$ cat src/rtl/sd_cmd_tx.sv
`timescale 1ns/1ps
// SD-bus CMD-line transmitter: frames index+argument, appends CRC7 and end bit,
// shifts MSB-first on falling edges, then holds the line idle for GAP_CYCLES clocks.
module sd_cmd_tx #(
    parameter int GAP_CYCLES = 8
) (
    input  logic        clk,
    input  logic        rst,
    input  logic        cmd_valid,
    input  logic [5:0]  cmd_index,
    input  logic [31:0] cmd_arg,
    output logic        cmd_ready,
    output logic        cmd_out,
    output logic        cmd_oe,
    output logic        busy,
    output logic        done,
    output logic [6:0]  crc_out
);

    typedef enum logic [2:0] {IDLE, PAYLOAD, CRC, ENDB, GAP} state_t;

    localparam logic [7:0] GapLoad = 8'(GAP_CYCLES - 1);

    state_t      state_q, state_d;
    logic [5:0]  bitCnt_q, bitCnt_d;
    logic [7:0]  gapCnt_q, gapCnt_d;
    logic [38:0] shift_q, shift_d;
    logic [6:0]  crc_q, crc_d;
    logic [6:0]  crcOut_q, crcOut_d;
    logic        ready_q, ready_d;
    logic        out_q, out_d;
    logic        oe_q, oe_d;
    logic        busy_q, busy_d;
    logic        done_q, done_d;

    // One serial step of the x^7+x^3+1 generator.
    function automatic logic [6:0] crcStep(input logic [6:0] c, input logic b);
        logic g;
        g = b ^ c[6];
        return {c[5:3], c[2] ^ g, c[1:0], g};
    endfunction

    always_comb begin
        state_d  = state_q;
        bitCnt_d = bitCnt_q;
        gapCnt_d = gapCnt_q;
        shift_d  = shift_q;
        crc_d    = crc_q;
        crcOut_d = crcOut_q;
        ready_d  = ready_q;
        out_d    = out_q;
        oe_d     = oe_q;
        busy_d   = busy_q;
        done_d   = 1'b0;
        case (state_q)
            IDLE: begin
                if (cmd_valid) begin
                    // Bit 47 (start bit) goes out and into the CRC on the accept edge.
                    shift_d  = {1'b1, cmd_index, cmd_arg};
                    out_d    = 1'b0;
                    oe_d     = 1'b1;
                    ready_d  = 1'b0;
                    busy_d   = 1'b1;
                    crc_d    = crcStep(7'd0, 1'b0);
                    bitCnt_d = 6'd46;
                    state_d  = PAYLOAD;
                end
            end
            PAYLOAD: begin
                out_d    = shift_q[38];
                shift_d  = {shift_q[37:0], 1'b0};
                crc_d    = crcStep(crc_q, shift_q[38]);
                bitCnt_d = bitCnt_q - 6'd1;
                if (bitCnt_q == 6'd8) begin
                    state_d = CRC;
                end
            end
            CRC: begin
                out_d    = crc_q[6];
                crc_d    = {crc_q[5:0], 1'b0};
                bitCnt_d = bitCnt_q - 6'd1;
                if (bitCnt_q == 6'd7) begin
                    crcOut_d = crc_q;
                end
                if (bitCnt_q == 6'd1) begin
                    state_d = ENDB;
                end
            end
            ENDB: begin
                out_d    = 1'b1;
                gapCnt_d = GapLoad;
                state_d  = GAP;
            end
            GAP: begin
                oe_d   = 1'b0;
                out_d  = 1'b1;
                done_d = (gapCnt_q == GapLoad);
                if (gapCnt_q == 8'd0) begin
                    ready_d = 1'b1;
                    busy_d  = 1'b0;
                    state_d = IDLE;
                end else begin
                    gapCnt_d = gapCnt_q - 8'd1;
                end
            end
            default: begin
                state_d = IDLE;
            end
        endcase
    end

    // Falling-edge update so the card samples a stable line on the rising edge.
    always_ff @(negedge clk or posedge rst) begin
        if (rst) begin
            state_q  <= IDLE;
            bitCnt_q <= '0;
            gapCnt_q <= '0;
            shift_q  <= '0;
            crc_q    <= '0;
            crcOut_q <= '0;
            ready_q  <= 1'b1;
            out_q    <= 1'b1;
            oe_q     <= 1'b0;
            busy_q   <= 1'b0;
            done_q   <= 1'b0;
        end else begin
            state_q  <= state_d;
            bitCnt_q <= bitCnt_d;
            gapCnt_q <= gapCnt_d;
            shift_q  <= shift_d;
            crc_q    <= crc_d;
            crcOut_q <= crcOut_d;
            ready_q  <= ready_d;
            out_q    <= out_d;
            oe_q     <= oe_d;
            busy_q   <= busy_d;
            done_q   <= done_d;
        end
    end

    assign cmd_ready = ready_q;
    assign cmd_out   = out_q;
    assign cmd_oe    = oe_q;
    assign busy      = busy_q;
    assign done      = done_q;
    assign crc_out   = crcOut_q;

endmodule

$ cat config.mk
export PLATFORM = asap7
export DESIGN_NAME = sd_cmd_tx
export DESIGN_NICKNAME = d
export VERILOG_FILES = /design/src/rtl/sd_cmd_tx.sv
export SDC_FILE = /design/constraint.sdc
export NUM_CORES = 1
export LEC_CHECK = 0
export BUFFER_PORTS_ARGS = -buffer_cell BUFx4_ASAP7_75t_R
export CORE_AREA = 1.2 1.2 9.6 13.9
export CORNER = BC
export CTS_BUF_LIST = BUFx16f_ASAP7_75t_R
export DETAILED_ROUTE_END_ITERATION = 8
export DIE_AREA = 0 0 10.8 15.1
export HOLD_SLACK_MARGIN = 12.0
export PLACE_DENSITY = 0.86
export SETUP_SLACK_MARGIN = 2.0
export SKIP_CTS_REPAIR_TIMING = 1
export SLEW_MARGIN = 10
export SYNTH_ARGS = -nofsm -noshare
export SYNTH_HDL_FRONTEND = slang
export SYNTH_SLANG_ARGS = --single-unit
$ cat constraint.sdc
# times in ps, capacitances in fF
create_clock -name clk -period 490 [get_ports clk]
set_clock_uncertainty 10 [all_clocks]
set_input_delay 24.5 -clock clk [delete_from_list [all_inputs] [get_ports clk]]
set_output_delay 24.5 -clock clk [all_outputs]
set_load 10 [all_outputs]
==> summary by stage, run 1 <==
Run status
The run finished with clean final reports.

STA
The max-slew headroom at the worst pin is 58.5%. Setup violations remaining at the end of the flow were counted as 0. Adding up every negative setup slack in the final design gives 0 ps. After layout, the worst setup slack is a little over 80 ps. The final hold violation count is 0. Setup repair after global routing left no endpoint under its margin. The number of slew-limit violations in the final report is 0. For the pin with the worst max-slew slack, the measured transition is around 130 ps.

Setup path
The worst setup path is launched from a register. The setup slack of the most critical reg-to-reg path is 175 ps. The launching point of the worst reg2reg path is state_q[2]. For the worst setup path, the data required time is about 460 ps.

The logic depth of the worst register-to-register path is 5. Along the worst path, the maximum fanout reaches 3. The endpoint of the lowest-slack register-to-register path is shift_q[7]. STA classifies the critical path endpoint as an output pin. The arrival time at the worst endpoint is approximately 370 ps. The critical path is of the register to output pin type.

Logic synthesis
Each instance of the synthesized netlist takes up on average 0.158 µm². The share of synthesized area in the top cell type comes to 50.8%. The total number of yosys warnings is 1. Sequential cells were found to cover around half of the synthesized design area. The synthesized area is 56.0 µm². After synthesis the netlist holds a flip-flop and latch count of 75.

Counting flops with an async set or reset pin after synthesis yields a share of 100%. After synthesis, the cell types taking the most area are DFFASRHQNx1 (51%), AOI21x1 (9.0%), NAND2x1 (7.8%), OA211x2 (7.7%), OA21x2 (2.4%). The post-synthesis instance total is 355. Of all cell types, the one taking the most synthesized area is DFFASRHQNx1. The synthesized netlist contains 32 unique library cells.

The top flip-flop cell by instance count after synthesis is DFFASRHQNx1.

Routing
The detailed router placed ~4200 vias in this run. After the first detailed-routing iteration, the DRC count stood at 178. The antenna violation net count after detailed routing is 0. The final routed DRC violation total is 0.

The post-detailed-routing wire length is 1080 µm. Dividing the detail-routed wire length by the instance count gives 1.68 µm. The length of the first detailed-routing pass in iterations is 4.

The average via count per standard cell is approximately 6.5.

Place
Timing analysis after detailed placement gives a worst setup slack of 52.9 ps. Port buffering added between 50 and 60 buffers. The detailed placement HPWL is around 720 µm. The global placer's final weighted congestion is 0.548.

CTS
Clock tree synthesis selected as its root buffer the cell BUFx16f. The number of buffers added by the clock tree synthesis step is 9. The number of buffers between clock root and the deepest sink is 2. The number of clock sinks is 75. TritonCTS built the clock tree. After clock tree synthesis, the clock-pin slew on the worst setup and hold paths is 7 ps. The insertion delay of the later-clocked pin in the worst-skew pair is 47 ps. The number of H-tree branching levels is 3.

GRT
The overflow left after global routing is 0. Global routing used approximately 8.5% of the available tracks. The number of global-route vias before repair is 4153. The maximum number of pins on one net before global-route repair is 44. The global-route wire length before repair is ~1800 µm.

Cells and area
The antenna cell count is 0. The synthesis-to-layout area growth is 30.2%. The most frequent standard cell in the layout excluding fill and tap cells is INVx1.

The number of nets at the end of the flow is 589. The top cell types in the final layout, fill and taps aside, are INVx1 (102), DFFASRHQNx1 (75), TIEHIx1 (75), BUFx4 (52), NAND2x1 (50). The post-route core utilization is 70.6%.

The post-route netlist has between 20% and 30% of its cells at a drive strength greater than 1. The filler cells instantiated in the layout total 466.

Worst hold path
The number of cells traversed by the worst hold path is 1. The source of the worst hold timing path is shift_q[9]. The worst min-delay path class is register to register. The endpoint of the worst hold path is shift_q[9].

Power and ir drop
The power after layout is 1.56 mW. The leakage power summed over all cells is 35.7 nW. In this run the power density over the cells is roughly 21000 mW/mm².

IR analysis of the VDD net gives a maximum drop of between 8 and 9 mV.

Die
The total area inside the core boundary comes to 103 µm². Once the floorplan was initialized, standard cells occupied 54.2% of the core. The number of cell rows is 46. Measured along the x axis, the die boundary spans 10.8 µm. The vertical extent of the die is 15.1 µm. The die area is 163 µm².

During I/O placement, the number of pins put on the boundary was 53.

Flow run
The number of max-capacitance violations reported is 0.
-- how the worst max path moves through the flow --
stage | from | depth (start not counted) | to
2_1_floorplan | rst | 1 | cmd_out
6_report | busy | 2 | busy
5_1_grt | busy | 2 | busy
4_1_cts | busy | 2 | busy
3_3_place_gp | cmd_valid | 5 | shift_q[11]
3_5_place_dp | cmd_valid | 5 | shift_q[22]
-- logic make-up (layout without fill, tap and decap cells) --
| family | after synthesis | in the layout | synth area share, % |
|---|---|---|---|
| other | 1 | 75 | 0.0781 |
| AND/OR/NAND/NOR | 100 | 100 | 16.3 |
| AO/OA/AOI/OAI | 122 | 122 | 25.3 |
| buffers and inverters | 51 | 175 | 5.86 |
| XOR/XNOR | 6 | 6 | 1.72 |
| flip-flops | 75 | 75 | 50.8 |
-- final cells by class --
class,count,area (µm²),area share (%)
Sequential cell,75,28.4,39.0
Multi-Input combinational cell,228,24.3,33.3
Timing Repair Buffer,57,5.92,8.12
Clock inverter,80,3.62,4.96
Clock buffer,11,3.53,4.84
Tie cell,75,3.28,4.50
Tap cell,92,2.68,3.68
Inverter,27,1.20,1.64
-- cells in the mapped netlist, types with 2 or more instances --
master        n
BUFx2        15
NAND2x1      50
NAND3x1       2
DFFASRHQNx1  75
BUFx3         3
AND3x1       13
NAND2x2       2
OR2x2         6
OA21x2       13
OAI21x1       6
INVx1        28
XOR2x2        2
XNOR2x2       4
AO21x1       11
OAI22x1       6
NOR2x1        7
AOI21x1      43
AND4x1        5
AND2x2        6
BUFx6f        4
OA211x2      37
OR3x1         7
-- report_power, final --
part	internal [mW]	switching, mW
registers	0.367	0.0991
logic	0.306	0.374
clock network	0.241	0.177
-- flip-flops by register name, summed over array words and instances (netlist names), 3 cells and up --
signal and count:
crc_out 7, shift_q 39, state_q 3, crc_q 7, gapCnt_q 8, bitCnt_q 6
-- stage by stage --
stage                     area (µm²)  cells  hold WS (ps)
after detailed placement        65.8    555          28.7
after global routing            72.9    645          29.9
after CTS                       72.9    645          28.8
after global placement          65.8    555          28.1
after floorplan                 59.2    429          27.2
final                           72.9    645          28.5
-- critical path, cell delays in order, from the launching register on --
cell	delay, ps
DFFASRHQNx1	47
INVx1	10
BUFx4	25
-- per-layer routing --
layer  global-route usage, %  vias up  wire (µm)
M7                         0        -          0
M6                         0        0          0
M1                         -     1537          -
M2                      16.3     2226        329
M4                      3.98       61        130
M5                      4.45        0         47
M3                      16.9      341        575
(Power assumes the default switching activity.)
==> run 2, diff against run 1 <==
==> constraint.sdc (replaced) <==
# times in ps, capacitances in fF
create_clock -name clk -period 430 [get_ports clk]
set_clock_uncertainty 10 [all_clocks]
set_input_delay 21.5 -clock clk [delete_from_list [all_inputs] [get_ports clk]]
set_output_delay 21.5 -clock clk [all_outputs]
set_load 10 [all_outputs]
==> run 2 against run 1 <==
Combinational power rose by 14%. Routed wire length fell by 0.46%. Critical path depth did not move. Critical path type unchanged. Critical endpoint unchanged. Largest cell class unchanged. Largest power group unchanged.
==> summary by stage, run 2 (synthesis gave the netlist of run 1 again) <==
Cells and area
Leaving out fill and tap cells, the most frequent cell in the layout is INVx1. The number of nets at the end of the flow is 590 (+0.17%). The antenna cell count is 0 (unchanged). In the final layout, the registers with the most flip-flops are shift_q x39, gapCnt_q x8. The number of flip-flops in the largest register is 39 (unchanged).

The top cell types in the final layout, fill and taps aside, are INVx1 (101), DFFASRHQNx1 (75), TIEHIx1 (75), BUFx4 (52), NAND2x1 (50). The non-filler instance count after layout is 646 (+0.16%). Counting flops per register, the top entry is shift_q.

The ratio of cells with drive above 1 in the final layout was 27.1% (+0.31 points). The area growth from synthesis to layout is 30.9%.

CTS
The number of clock sinks was 75 (unchanged). TritonCTS built the clock tree. The number of H-tree branching levels is 3 (unchanged). The number of buffers added by the clock tree synthesis step was 9 (unchanged). The clock tree root buffer cell is BUFx16f. The number of buffers between clock root and the deepest sink is 2 (unchanged).

The insertion delay of the later-clocked pin in the worst-skew pair is 46 ps (about the same). The clock-pin slew of the registers on the worst-case setup and hold paths came to 7 ps (about the same).

Setup path
The maximum fanout count along the critical path is 3 (unchanged). The setup slack of the most critical reg-to-reg path was 150 ps (-26 ps). The data required time at the worst endpoint was 399 ps (-57 ps).

The worst register-to-register path ends at shift_q[31]. The arrival time at the worst endpoint was 343 ps (-32 ps). The type of element capturing the critical path is an output pin. The logic depth of the worst register-to-register path is 5 (unchanged). On the critical path, the stage with the largest delay is an instance of DFFASRHQNx1.

The critical path in this run is classified as register to output pin. The worst setup path is launched from a register. Traced cell by cell, the critical path runs through INVx1 > BUFx4. The delay of the slowest cell on the worst path is 47 ps (about the same). The worst register-to-register path begins at state_q[2].

Power and ir drop
The switching power share of the total is 41.6% (+0.11 points). The power share of the sequential group is 29.6% (-0.2 points). The clock share of power came to 27.0% (+0.3 points). The part of the total power dissipated in combinational logic came to 43.4% (about the same).

The internal power consumption is 1.04 mW (+14%). The power after layout was 1.79 mW (+14%). The power per unit of standard cell area was 24400 mW/mm² (+14%).

The leakage power summed over all cells was 35.9 nW (+0.58%). The switching power is 0.745 mW (+15%). The largest voltage drop on the vdd net is 6.48 mV (-19%).

Die
The number of top-level pins is 53 (unchanged). The die area is 163 µm² (unchanged). The vertical extent of the die is 15.1 µm (unchanged).

The effective utilization at floorplan was 54.2% (unchanged). The number of cell rows was 46 (unchanged). The core box area is 103 µm² (unchanged). The die extent in x is 10.8 µm (unchanged).

Routing
The routed wire length on M3 is 574 µm (-0.17%). The antenna violation net count after detailed routing is 0 (unchanged). The number of violations reported at the end of detailed-routing iteration 0 is 241 (+35%). The average via count per standard cell is 6.35 (-1.7%). The sum of routed wire segments on M2 is 345 µm (+4.9%).

The length of the first detailed-routing pass in iterations is 4 (unchanged). The total M4 wirelength after detailed routing came to 120 µm (-7.7%). The via total after detailed routing is 4099 (-1.6%). The post-detailed-routing wire length is 1080 µm (-0.46%).

The final routed DRC violation total came to 0 (unchanged). The detail-routed net length per standard cell is 1.67 µm (-0.62%).

Place
The detailed placement HPWL was 721 µm (+0.71%). The global placer's final weighted congestion is 0.535 (-2.4%). The minimum setup slack after placement is 26.7 ps (-26.2 ps). The post-placement cell count is 556 (+0.18%). The port buffer count is 52 (unchanged).

GRT
The maximum number of pins on one net before global-route repair is 53 (+20%). The global-route wire length before repair is 1810 µm (+0.39%). The overflow left after global routing came to 0 (unchanged). The overall fraction of global-route tracks in use is 8.54% (+0.056 points).

The number of global-route vias before repair is 4052 (-2.4%).

Flow run
The number of max-capacitance violations reported came to 0 (unchanged).

Worst hold path
The endpoint of the worst hold path is shift_q[14]. The worst hold path begins at shift_q[14]. The number of cells traversed by the worst hold path was 1 (unchanged).

The min-delay analysis places its worst path in the category register to register.

STA
The number of slew-limit violations in the final report was 0 (unchanged). The slew of the pin with the lowest slew margin is 89.4 ps (-43.5 ps). The final sum of negative setup slack was 0 ps (unchanged).

Setup repair after global routing left no endpoint under its margin. The number of failing setup endpoints in the final timing report was 0 (unchanged). The least setup slack across all paths after layout is 56.0 ps (-24.6 ps). The max-slew headroom at the worst pin is 72.1% (+14 points). The smallest hold slack is 28.5 ps (-0.0249 ps). The final hold violation count is 0 (unchanged).

Run status
The flow ran to the end, and the final reports show no timing, DRC or antenna violations.
## run 2: worst max-delay path: cells and delay by family, from the launching register on
kind | cells | cell delay [ps]
flip-flops | 1 | 47
buffers and inverters | 2 | 36
## run 2: how the worst max path moves through the flow
stage	cells past startpoint	from	slack, ps	end
global placement	5	cmd_valid	28	shift_q[9]
finish	2	busy	56	busy
global route	2	busy	53	busy
CTS	2	busy	54	busy
floorplan	7	cmd_valid	52	shift_q[12]
detailed placement	5	cmd_valid	27	shift_q[9]
## run 2: layout make-up
cell class / instances / area, µm²
clock buffers: 11 / 3.53
clock inverters: 80 / 3.94
fillers: 486 / 30.0
inverters: 27 / 1.20
multi-input cells: 228 / 24.3
flip-flops and latches: 75 / 28.4
well taps: 92 / 2.68
tie cells: 75 / 3.28
repair buffers: 58 / 6.01
## run 2: power groups by stage
stage	registers, mW	clock network (mW)	logic (mW)
global placement	0.529	0.0527	0.757
CTS	0.530	0.486	0.774
floorplan	0.504	0.0527	0.743
finish	0.530	0.484	0.776
detailed placement	0.533	0.0527	0.767
global route	0.537	0.509	0.807
## run 2: layer usage
layer | part of all wire (%) | vias to the layer above | GRT usage (%)
M7 | 0 | - | 0
M6 | 0 | 0 | 0
M5 | 3.3 | 0 | 3.65
M4 | 11 | 50 | 4.24
M3 | 53 | 268 | 16.6
M2 | 32 | 2242 | 17.6
M1 | - | 1539 | -
## run 2: per-stage QoR
stage	util (%)	area, µm²
floorplan	-	59.3
global placement	63.8	65.9
detailed placement	63.8	65.9
CTS	71.0	73.3
global route	71.0	73.3
finish	71.0	73.3
==> run 3, diff against run 2 <==
--- a/config.mk
+++ b/config.mk
@@ -6,13 +6,13 @@
 export NUM_CORES = 1
 export LEC_CHECK = 0
 export BUFFER_PORTS_ARGS = -buffer_cell BUFx4_ASAP7_75t_R
-export CORE_AREA = 1.2 1.2 9.6 13.9
+export CORE_AREA = 1.2 1.2 10.3 14.9
 export CORNER = BC
 export CTS_BUF_LIST = BUFx16f_ASAP7_75t_R
 export DETAILED_ROUTE_END_ITERATION = 8
-export DIE_AREA = 0 0 10.8 15.1
+export DIE_AREA = 0 0 11.5 16.1
 export HOLD_SLACK_MARGIN = 12.0
-export PLACE_DENSITY = 0.86
+export PLACE_DENSITY = 0.77
 export SETUP_SLACK_MARGIN = 2.0
 export SKIP_CTS_REPAIR_TIMING = 1
 export SLEW_MARGIN = 10
==> run 3 against run 2 <==
Core utilization down 11 points. Die area increased by 14%. Register-to-register slack worse by 19 ps. Combinational power about the same. Global-route usage down 1.0 points. Worst setup slack worse by 3.3 ps. Sequential power barely moved. Clock power is 2% lower. Non-clock buffer count grew 2. Hold slack gained 0.12 ps. Routed wire length is 1.5% higher. Highest routed layer unchanged.
==> summary by stage, run 3 (synthesis gave the netlist of run 1 again) <==
Run status
The run finished with clean final reports.

Routing
The detail-routed net length per standard cell is 1.67 µm (about the same). The antenna violation net count after detailed routing is 0 (unchanged). The number of violations reported at the end of detailed-routing iteration 0 is 128 (-47%). The average via count per standard cell is 6.29 (-0.85%).

The final routed DRC violation total is 0 (unchanged). The via total after detailed routing is 4127 (+0.68%). The length of the first detailed-routing pass in iterations was 3 (-1).

The post-detailed-routing wire length is 1090 µm (+1.5%).

GRT
The global-route wire length before repair is 1830 µm (+1.4%). The maximum number of pins on one net before global-route repair is 40 (-25%). The overflow left after global routing is 0 (unchanged). The number of global-route vias before repair is 4137 (+2.1%).

The overall fraction of global-route tracks in use is 7.52% (-1.0 points).

Die
The core box area is 122 µm² (+18%). The number of top-level pins is 53 (unchanged). The die area is 185 µm² (+14%). The vertical extent of the die is 16.1 µm (+6.6%). The die extent in x is 11.5 µm (+6.5%). The effective utilization at floorplan is 46.0% (-8.2 points). The number of cell rows came to 50 (+8.7%).

CTS
The number of clock sinks is 75 (unchanged). The number of buffers added by the clock tree synthesis step is 9 (unchanged). In this run the clock root is driven by a BUFx16f. The insertion delay of the later-clocked pin in the worst-skew pair is 47 ps (about the same). The number of H-tree branching levels was 3 (unchanged). The CTS tree is built. The clock-pin slew of the registers on the worst-case setup and hold paths is 6 ps (about the same). The number of buffers between clock root and the deepest sink came to 2 (unchanged).

Cells and area
The ratio of cells with drive above 1 in the final layout is 27.2% (+0.082 points). The fill cell instance count of the final layout is 650 (+34%). Leaving out fill and tap cells, the most frequent cell in the layout is INVx1. The number of nets at the end of the flow is 592 (+0.34%). The largest registers in the layout are shift_q x39, gapCnt_q x8.

The number of flip-flops in the largest register came to 39 (unchanged). The synthesis-to-layout area growth is 31.0% (about the same). Counting flops per register, the top entry is shift_q. In the layout the commonest cells are INVx1 (102), DFFASRHQNx1 (75), TIEHIx1 (75), BUFx4 (52), NAND2x1 (50). The post-route core utilization is 60.3% (-11 points). The antenna cell count was 0 (unchanged).

Power and ir drop
The part of the total power dissipated in combinational logic was 43.5% (about the same). The leakage power summed over all cells is 35.8 nW (-0.17%). The power after layout is 1.78 mW (-0.75%).

The power share of the sequential group is 29.9% (+0.3 points). The power per unit of standard cell area came to 24200 mW/mm² (-0.79%). The internal power consumption was 1.04 mW (-0.24%). The largest voltage drop on the vdd net is 6.27 mV (-3.3%).

The switching power share of the total was 41.3% (-0.30 points). The switching power was 0.735 mW (-1.5%). The clock share of power came to 26.7% (-0.3 points).

Setup path
The endpoint of the lowest-slack register-to-register path is shift_q[24]. STA classifies the critical path startpoint as a primary input. The capturing instance or port of the critical path is shift_q[10]. The data required time at the worst endpoint was 233 ps (-166 ps). The maximum fanout count along the critical path is 39 (+36). The arrival time at the worst endpoint is 180 ps (-163 ps). The setup slack of the most critical reg-to-reg path is 131 ps (-19 ps).

The most critical setup path has its startpoint at cmd_valid. The launching point of the worst reg2reg path is state_q[2]. The logic depth of the worst register-to-register path was 5 (unchanged). The type of element capturing the critical path is a register.

The setup path with the least slack is of type primary input to register.

STA
The number of slew-limit violations in the final report is 0 (unchanged). The number of failing setup endpoints in the final timing report is 0 (unchanged). The final sum of negative setup slack is 0 ps (unchanged). The final hold violation count is 0 (unchanged). Setup repair after global routing left no endpoint under its margin.

The max-slew headroom at the worst pin was 70.0% (-2.0 points). The slew of the pin with the lowest slew margin is 95.9 ps (+6.49 ps).

Worst hold path
The tightest min-delay check is of the register to register type.

Place
The detailed placement HPWL was 750 µm (+4.0%). The global placer's final weighted congestion is 0.526 (-1.6%). The port buffer count is 52 (unchanged).

Flow run
The number of max-capacitance violations reported came to 0 (unchanged).
==> run 3: layer usage <==
layer | share of wire, % | GRT usage, % | vias up | routed length [µm]
M1 | - | - | 1543 | -
M2 | 33 | 14.4 | 2244 | 356
M3 | 53 | 15.0 | 280 | 576
M4 | 10 | 3.50 | 60 | 109
M5 | 4.6 | 4.16 | 0 | 50
M6 | 0 | 0 | 0 | 0
M7 | 0 | 0 | - | 0
==> run 3: through the flow <==
stage	hold slack [ps]	cells	area, µm²	worst slack, ps
floorplan	27.2	429	59.3	51.7
global placement	28.1	566	66.3	18.3
detailed placement	28.7	566	66.3	16.2
CTS	28.8	656	73.4	50.3
global route	29.4	656	73.4	48.7
finish	28.6	656	73.4	52.7
==> run 3: worst min path at each step <==
| stage | start | to | slack, ps | depth (start not counted) |
|---|---|---|---|---|
| after floorplan | shift_q[1] | shift_q[1] | 27 | 1 |
| after global placement | shift_q[7] | shift_q[7] | 28 | 1 |
| after detailed placement | shift_q[3] | shift_q[3] | 29 | 1 |
| after CTS | shift_q[8] | shift_q[8] | 29 | 1 |
| after global routing | shift_q[8] | shift_q[8] | 29 | 1 |
| final | shift_q[3] | shift_q[3] | 29 | 1 |
==> run 3: worst max-delay path: stages <==
cell and delay, ps:
BUFx4 17, OR3x1 29, AND3x2 41, OA211x2 50
AOI21x1 10
==> run 3: layout make-up <==
class | instances | area [µm²] | area share [%]
Sequential cell | 75 | 28.4 | 38.8
Timing Repair Buffer | 60 | 6.12 | 8.35
Inverter | 27 | 1.20 | 1.63
Clock buffer | 11 | 3.53 | 4.81
Clock inverter | 80 | 3.62 | 4.93
Tie cell | 75 | 3.28 | 4.47
Tap cell | 100 | 2.92 | 3.98
Multi-Input combinational cell | 228 | 24.3 | 33.1
==> run 3: power by group through the flow <==
stage	logic, mW	clock network (mW)	registers (mW)
after floorplan	0.743	0.0527	0.504
after global routing	0.810	0.499	0.538
after detailed placement	0.771	0.0527	0.534
after global placement	0.761	0.0527	0.531
final	0.773	0.474	0.531
after CTS	0.775	0.476	0.531
